## config.mk

```make
export PLATFORM = asap7
export DESIGN_NAME = eth_rx_fifo
export DESIGN_NICKNAME = d
export VERILOG_FILES = /design/src/rtl/eth_rx_fifo.sv
export SDC_FILE = /design/constraint.sdc
export NUM_CORES = 1
export LEC_CHECK = 0
export BUFFER_PORTS_ARGS = -buffer_cell BUFx2_ASAP7_75t_R
export CAP_MARGIN = 10
export CORE_ASPECT_RATIO = 0.5
export CORE_MARGIN = 1
export CORE_UTILIZATION = 40
export CORNER = WC
export CTS_BUF_LIST = BUFx8_ASAP7_75t_R
export DETAILED_ROUTE_END_ITERATION = 10
export SETUP_SLACK_MARGIN = 2.0
export SKIP_CTS_REPAIR_TIMING = 1
export SYNTH_ARGS = -nofsm -noshare
export SYNTH_HDL_FRONTEND = slang
export SYNTH_SLANG_ARGS = --single-unit
```

## constraint.sdc

```tcl
# times in ps, capacitances in fF
create_clock -name clk -period 390 [get_ports clk]
set_input_delay 78 -clock clk [delete_from_list [all_inputs] [get_ports clk]]
set_output_delay 78 -clock clk [all_outputs]
set_load 0.5 [all_outputs]
```

## src/rtl/eth_rx_fifo.sv

```systemverilog
// Byte-wide show-ahead receive FIFO behind the Ethernet packet processor, with sticky overflow/underflow flags.
// Optional almost_full output is enabled by defining ETH_RX_FIFO_ALMOST_FULL_EN.
module eth_rx_fifo #(
  parameter int DEPTH = 8
`ifdef ETH_RX_FIFO_ALMOST_FULL_EN
  ,
  parameter int AF_LEVEL = DEPTH - 2
`endif
  ,
  localparam int AW = $clog2(DEPTH)
) (
  input  logic          clk,
  input  logic          n_rst,
  input  logic          w_enable,
  input  logic [7:0]    E_Data,
  output logic          FULL,
  input  logic          r_enable,
  output logic [7:0]    r_data,
  output logic          EMPTY,
  output logic [AW:0]   count,
  output logic          overflow,
  output logic          underflow,
  input  logic          clr_err
`ifdef ETH_RX_FIFO_ALMOST_FULL_EN
  ,
  output logic          almost_full
`endif
);

  localparam logic [AW:0] FULL_CNT = (AW + 1)'(DEPTH);
  localparam logic [AW:0] ONE_CNT  = (AW + 1)'(1);
  localparam logic [AW:0] ZERO_CNT = (AW + 1)'(0);

  logic [7:0]    r_mem [DEPTH];
  logic [AW-1:0] r_wptr;
  logic [AW-1:0] r_rptr;
  logic [AW:0]   r_count;
  logic          r_full;
  logic          r_empty;
  logic          r_ovf;
  logic          r_unf;

  logic          w_wr_acc;
  logic          w_rd_acc;
  logic [AW:0]   w_count_nxt;
  logic          w_ovf_nxt;
  logic          w_unf_nxt;

  // Acceptance uses the registered flags, so a full FIFO rejects a write even when a pop happens alongside it.
  assign w_wr_acc = w_enable & ~r_full;
  assign w_rd_acc = r_enable & ~r_empty;

  always_comb begin
    w_count_nxt = r_count;
    case ({w_wr_acc, w_rd_acc})
      2'b10:   w_count_nxt = r_count + ONE_CNT;
      2'b01:   w_count_nxt = r_count - ONE_CNT;
      default: w_count_nxt = r_count;
    endcase
  end

  // A fresh error wins over a simultaneous clear.
  always_comb begin
    w_ovf_nxt = r_ovf;
    if (w_enable && r_full) begin
      w_ovf_nxt = 1'b1;
    end else if (clr_err) begin
      w_ovf_nxt = 1'b0;
    end else begin
      w_ovf_nxt = r_ovf;
    end
  end

  always_comb begin
    w_unf_nxt = r_unf;
    if (r_enable && r_empty) begin
      w_unf_nxt = 1'b1;
    end else if (clr_err) begin
      w_unf_nxt = 1'b0;
    end else begin
      w_unf_nxt = r_unf;
    end
  end

  always_ff @(posedge clk) begin
    if (n_rst) begin
      r_wptr  <= '0;
      r_rptr  <= '0;
      r_count <= ZERO_CNT;
      r_full  <= 1'b0;
      r_empty <= 1'b1;
      r_ovf   <= 1'b0;
      r_unf   <= 1'b0;
    end else begin
      if (w_wr_acc) begin
        r_wptr <= r_wptr + 1'b1;
      end
      if (w_rd_acc) begin
        r_rptr <= r_rptr + 1'b1;
      end
      r_count <= w_count_nxt;
      r_full  <= (w_count_nxt == FULL_CNT);
      r_empty <= (w_count_nxt == ZERO_CNT);
      r_ovf   <= w_ovf_nxt;
      r_unf   <= w_unf_nxt;
    end
  end

  // Storage is deliberately left uninitialised by reset.
  always_ff @(posedge clk) begin
    if (!n_rst && w_wr_acc) begin
      r_mem[r_wptr] <= E_Data;
    end
  end

  assign r_data    = r_mem[r_rptr];
  assign FULL      = r_full;
  assign EMPTY     = r_empty;
  assign count     = r_count;
  assign overflow  = r_ovf;
  assign underflow = r_unf;

`ifdef ETH_RX_FIFO_ALMOST_FULL_EN
  localparam logic [AW:0] AF_CNT = (AW + 1)'(AF_LEVEL);
  logic r_af;

  always_ff @(posedge clk) begin
    if (n_rst) begin
      r_af <= 1'b0;
    end else begin
      r_af <= (w_count_nxt >= AF_CNT);
    end
  end

  assign almost_full = r_af;
`endif

endmodule

```

==> results of run 1 <==
==> cell usage in the layout (no fill, tap or decap), types with 2 or more instances in the layout <==
| cell | instances |
|---|---|
| INVx1 | 38 |
| XNOR2x2 | 5 |
| AND2x2 | 8 |
| AND5x1 | 2 |
| OR3x1 | 18 |
| NAND2x2 | 4 |
| AND3x1 | 7 |
| BUFx6f | 10 |
| OR2x4 | 2 |
| OA21x2 | 75 |
| OA211x2 | 25 |
| OR2x2 | 9 |
| BUFx2 | 40 |
| DFFHQNx2 | 2 |
| INVx2 | 3 |
| AO22x1 | 2 |
| NAND2x1 | 89 |
| DFFHQNx1 | 79 |
| AO21x1 | 11 |
| BUFx3 | 4 |
| OAI21x1 | 8 |
| INVx4 | 2 |
| BUFx8 | 12 |
| INVx3 | 2 |
| NOR2x1 | 3 |
==> metrics by stage <==
| stage | instance area [µm²] | cells | hold slack (ps) | total power [mW] |
|---|---|---|---|---|
| 2_1_floorplan | 56.76 | 424 | 70.76 | 0.4083 |
| 3_3_place_gp | 59.28 | 512 | 96.70 | 0.4378 |
| 5_1_grt | 62.08 | 529 | 25.72 | 0.6044 |
| 4_1_cts | 61.69 | 528 | 23.71 | 0.5873 |
| 6_report | 62.08 | 529 | 26.76 | 0.5863 |
| 3_5_place_dp | 59.28 | 512 | 96.06 | 0.4376 |
==> registers in the layout, indices dropped and copies added (netlist names), named ones only <==
name,count
r_mem,64
count,4
r_rptr,3
r_wptr,3
EMPTY,1
FULL,1
overflow,1
underflow,1
==> worst max-delay path, stage by stage (launching register included) <==
cell	delay [ps]
DFFHQNx2	95
BUFx6f	47
NAND2x1	18
OA211x2	57
OR3x1	46
OA21x2	29
BUFx2	30
==> report_power, final <==
part           total (mW)  switching, mW  internal [mW]
Combinational       0.158         0.0593         0.0984
Sequential          0.275         0.0248          0.250
Clock               0.153         0.0686         0.0847
==> cell families (layout without fill, tap and decap cells) <==
group / Yosys count / after routing / share of synthesized area
adders and majority gates: 1 / 1 / 0.003598
and+or+nand+nor: 146 / 146 / 0.2310
xor gates and xnor gates: 6 / 6 / 0.01696
AOI/OAI and AO/OA: 123 / 123 / 0.2295
buffers and inverters: 67 / 112 / 0.1025
DFF: 81 / 81 / 0.4163
==> cell type report <==
type / count / area (µm²)
clock buffers: 12 / 2.100
clock inverters: 4 / 0.3062
fillers: 684 / 73.95
inverters: 41 / 1.852
multi-input cells: 276 / 27.44
flip-flops and latches: 81 / 23.65
well taps: 60 / 1.750
repair buffers: 55 / 4.986
==> routing by layer <==
layer	GRT usage	wire [µm]	part of all wire	vias up
M1	-	-	-	1475
M5	0.01560	20	0.020	0
M3	0.1200	462	0.46	137
M2	0.1505	455	0.45	2011
M6	0	0	0	0
M7	0	0	0	-
M4	0.02595	76	0.075	37
==> how the worst max path moves through the flow <==
stage	end	slack (ps)	cells past startpoint
final	r_data[6]	-95	6
after global routing	r_data[6]	-107	6
after CTS	r_data[4]	-95	6
after detailed placement	count[2]	-15	9
after global placement	count[2]	-11	8
after floorplan	FULL	-32	7
==> reports/metrics.cfg, run 1 <==
[critical_path]
worstPathRequired_ps=312
cp.arrival_ps=407
critPathKind=register to output port
cp_max_fo=21
rr_startpoint=EMPTY
r2r-end=EMPTY
startpoint_type=register
regToRegSetupSlack_ps=3
end_kind=output port
rr_worst_depth=8

[sta]
fin_ws_ps=-94.51
finalCriticalPeriod_ps=484.5
setup_viol=8
slew_headroom=0.6423
worst_pin_slew_ps=114.5
hold_viol_final=0
finalClockSkew_ps=4.817
tns_ps=-725.3
report.final.slew_viol_count=0
period_share=1.242
fmax_mhz=2064
rsz0062_at_grt=yes

[route]
dr.pass1.iters=3
wl_per_cell_um=1.919
drc=0
vias_per_cell=6.919
drtAntennaViolNets=0
drt_iter0_markers=56
vias=3660
drt-total-wl_mm=1.015

[clocking]
insertion_delay_ps=77
clk_pin_slew_ps=25
cts_root_buf=BUFx8
numCtsBuffers=9
cts_sinks=81
cts_tree=built
htreeDepth=3
cts_buffer_depth=2

[yosys]
yosysMostFrequentCell=NAND2x1
synth.area.top_cells=DFFHQNx1 (42%), NAND2x1 (14%), OA21x2 (13%)
synth_seq_cells=81
yosysTopAreaCell=DFFHQNx1
synth_flop_cell=DFFHQNx1
postSynthCellCount=424
netlist_top_cells_count=NAND2x1 (91), DFFHQNx1 (81), OA21x2 (75)
syn_area_um2=56.73
ys_warn_count=1
avgSynthCellArea_um2=0.1338
synth.distinct_cells=29
yosysSeqAreaShare=0.4163
ys_async_sr_fraction=0
syn_nets=438
synth_top_area_share=0.4163

[cells_and_area]
antenna_cells=0
final_nets=478
area.growth.synth_to_final_pct=9.432
drive_gt1_frac=0.4392
final_util=0.4564

[worst_hold_path]
worstHoldStart=n_rst
min_path_cells=2
min_path_type=input port to register
min_to=count[2]

[floorplan]
boundaryPins=29
die_w_um=18.84
fp-row-count=30
die_h_um=10.42
start_util=0.4170
fp.coreArea_um2=136.0
dieArea_um2=196.4

[placed_design]
place_hpwl_um=665.8
numPortBuffers=28
dp_slack_ps=-15.08
gp_congestion=0.5362

[power_and_ir_drop]
leakage_nw=812.4
peakVddDrop_mv=2.200
p_per_area_nw_per_um2=9444

[grt]
grt_pass1_vias=3315
grt_pass1_wl_mm=1.603
grt_use_total=0.06410
grt_max_degree=23
grt_remaining_overflow=0

[run_status]
status=complete, but fails checks
violations=negative setup slack

[job]
maxCapViolCount=0

Note: power is estimated with default switching activity, not from simulation.
==> run 2, diff against run 1 <==
- CELL_PAD_IN_SITES_DETAIL_PLACEMENT: not set -> 1
- CELL_PAD_IN_SITES_GLOBAL_PLACEMENT: not set -> 2
- CORE_UTILIZATION: 40 -> 38
- PLACE_DENSITY_LB_ADDON: not set -> 0.1
==> reports/metrics.cfg, run 2 (same netlist as run 1, synthesis figures left out) <==
[power_and_ir_drop]
leakage_nw=805.3
peakVddDrop_mv=2.131
power_uw=581.3
p_per_area_nw_per_um2=9394

[clocking]
cts_buffer_depth=2
cts_root_buf=BUFx8
cts_sinks=81
numCtsBuffers=9
cts_tree=built
htreeDepth=3
clk_pin_slew_ps=26
insertion_delay_ps=77

[critical_path]
cp.arrival_ps=413
worstPathRequired_ps=312
slowest_delay_ps=107
path_cells=BUFx12f, OA211x2, OR3x1, OA21x2, BUFx2
end_kind=output port
cp_max_fo=32
crit_slowest_cell=DFFHQNx2
startpoint_type=register
regToRegSetupSlack_ps=-12
critPathKind=register to output port

[cells_and_area]
drive_gt1_frac=0.4378
area.growth.synth_to_final_pct=9.072
final_nets=475
antenna_cells=0
fill_cells=872
final_common_cell=NAND2x1
top_register=r_mem
final_cell_mix=NAND2x1 (88), DFFHQNx1 (79), OA21x2 (75), BUFx2 (39), INVx1 (38)
largest_reg_flops=64

[grt]
grt_pass1_wl_mm=1.857
grt_pass1_vias=3740
grt_remaining_overflow=0
grt_use_total=0.07260
grt_max_degree=33

[sta]
worst_pin_slew_ps=120.0
holdWs_ps=31.96
report.final.slew_viol_count=0
hold_viol_final=0
slew_headroom=0.6251
finalClockSkew_ps=4.532
fmax_mhz=2038
setup_viol=10
finalCriticalPeriod_ps=490.7
fin_ws_ps=-100.7
rsz0062_at_grt=yes
period_share=1.258

[floorplan]
fp-row-count=31
die_w_um=19.28
die_h_um=10.64
fp.coreArea_um2=144.2
dieArea_um2=205.1
boundaryPins=29
start_util=0.3935

[worst_hold_path]
min_path_type=input port to register

[route]
wl_m4_um=62
drt_iter0_markers=67
vias=3612
vias_per_cell=6.841
wl_m2_um=504
drt-total-wl_mm=1.129
dr.pass1.iters=4
dr_wl_m3_um=541
wl_per_cell_um=2.138
drtAntennaViolNets=0
drc=0

[placed_design]
gp_congestion=0.5354
place_hpwl_um=791.5
numPortBuffers=28

[run_status]
status=complete, but fails checks
violations=negative setup slack

[job]
maxCapViolCount=0

-- run 2: cell count changes in the layout (fill, tap and decap cells not counted), sizes merged --
| cell | previous run | this run |
|---|---|---|
| BUF | 67 | 62 |
| INV | 45 | 47 |
-- run 2: cell type report --
class	instances	area (µm²)	area share
Clock inverter	6	0.5103	0.008247
Tap cell	62	1.808	0.02922
Clock buffer	10	1.750	0.02828
Sequential cell	81	23.65	0.3822
Inverter	41	1.837	0.02969
Multi-Input combinational cell	276	27.50	0.4444
Timing Repair Buffer	52	4.826	0.07799
-- run 2: power by group --
part	total (mW)	internal (mW)	switching, mW
registers	0.275	0.250	0.0250
logic	0.159	0.0975	0.0610
clock network	0.147	0.0740	0.0734
total	0.581	0.421	0.159
-- run 2: worst max-delay path: cells and delay by family (launching register included) --
kind | cells | cell delay [ps]
DFF | 1 | 107
AOI/OAI and AO/OA | 2 | 94
buffers and inverters | 2 | 74
and+or+nand+nor | 1 | 49
-- run 2: per-stage QoR --
stage	area (µm²)	instances	setup TNS, ps	worst slack, ps	utilization
floorplan	56.76	424	-65.13	-32.28	-
global placement	59.06	511	-164.4	-16.99	0.4096
detailed placement	59.06	511	-368.7	-28.10	0.4096
CTS	61.32	527	-815.3	-104.5	0.4253
global route	61.88	528	-930.5	-111.7	0.4292
finish	61.88	528	-801.6	-100.7	0.4292
-- run 2: path summary, 6_finish.rpt --
check | endpoint | startpoint | cells after the start
hold / removal | count[2] | n_rst | 2
setup reg to reg | FULL | EMPTY | 7
setup / recovery | r_data[1] | register | 5
hold reg to reg | r_mem[6][0] | r_mem[6][0] | 2
-- run 2: per-layer routing --
metal | vias to the layer above | share of wire | track usage
M5 | 0 | 0.019 | 0.01336
M6 | 0 | 0 | 0
M3 | 114 | 0.48 | 0.1472
M2 | 1997 | 0.45 | 0.1670
M7 | - | 0 | 0
M1 | 1469 | - | -
M4 | 32 | 0.055 | 0.02398
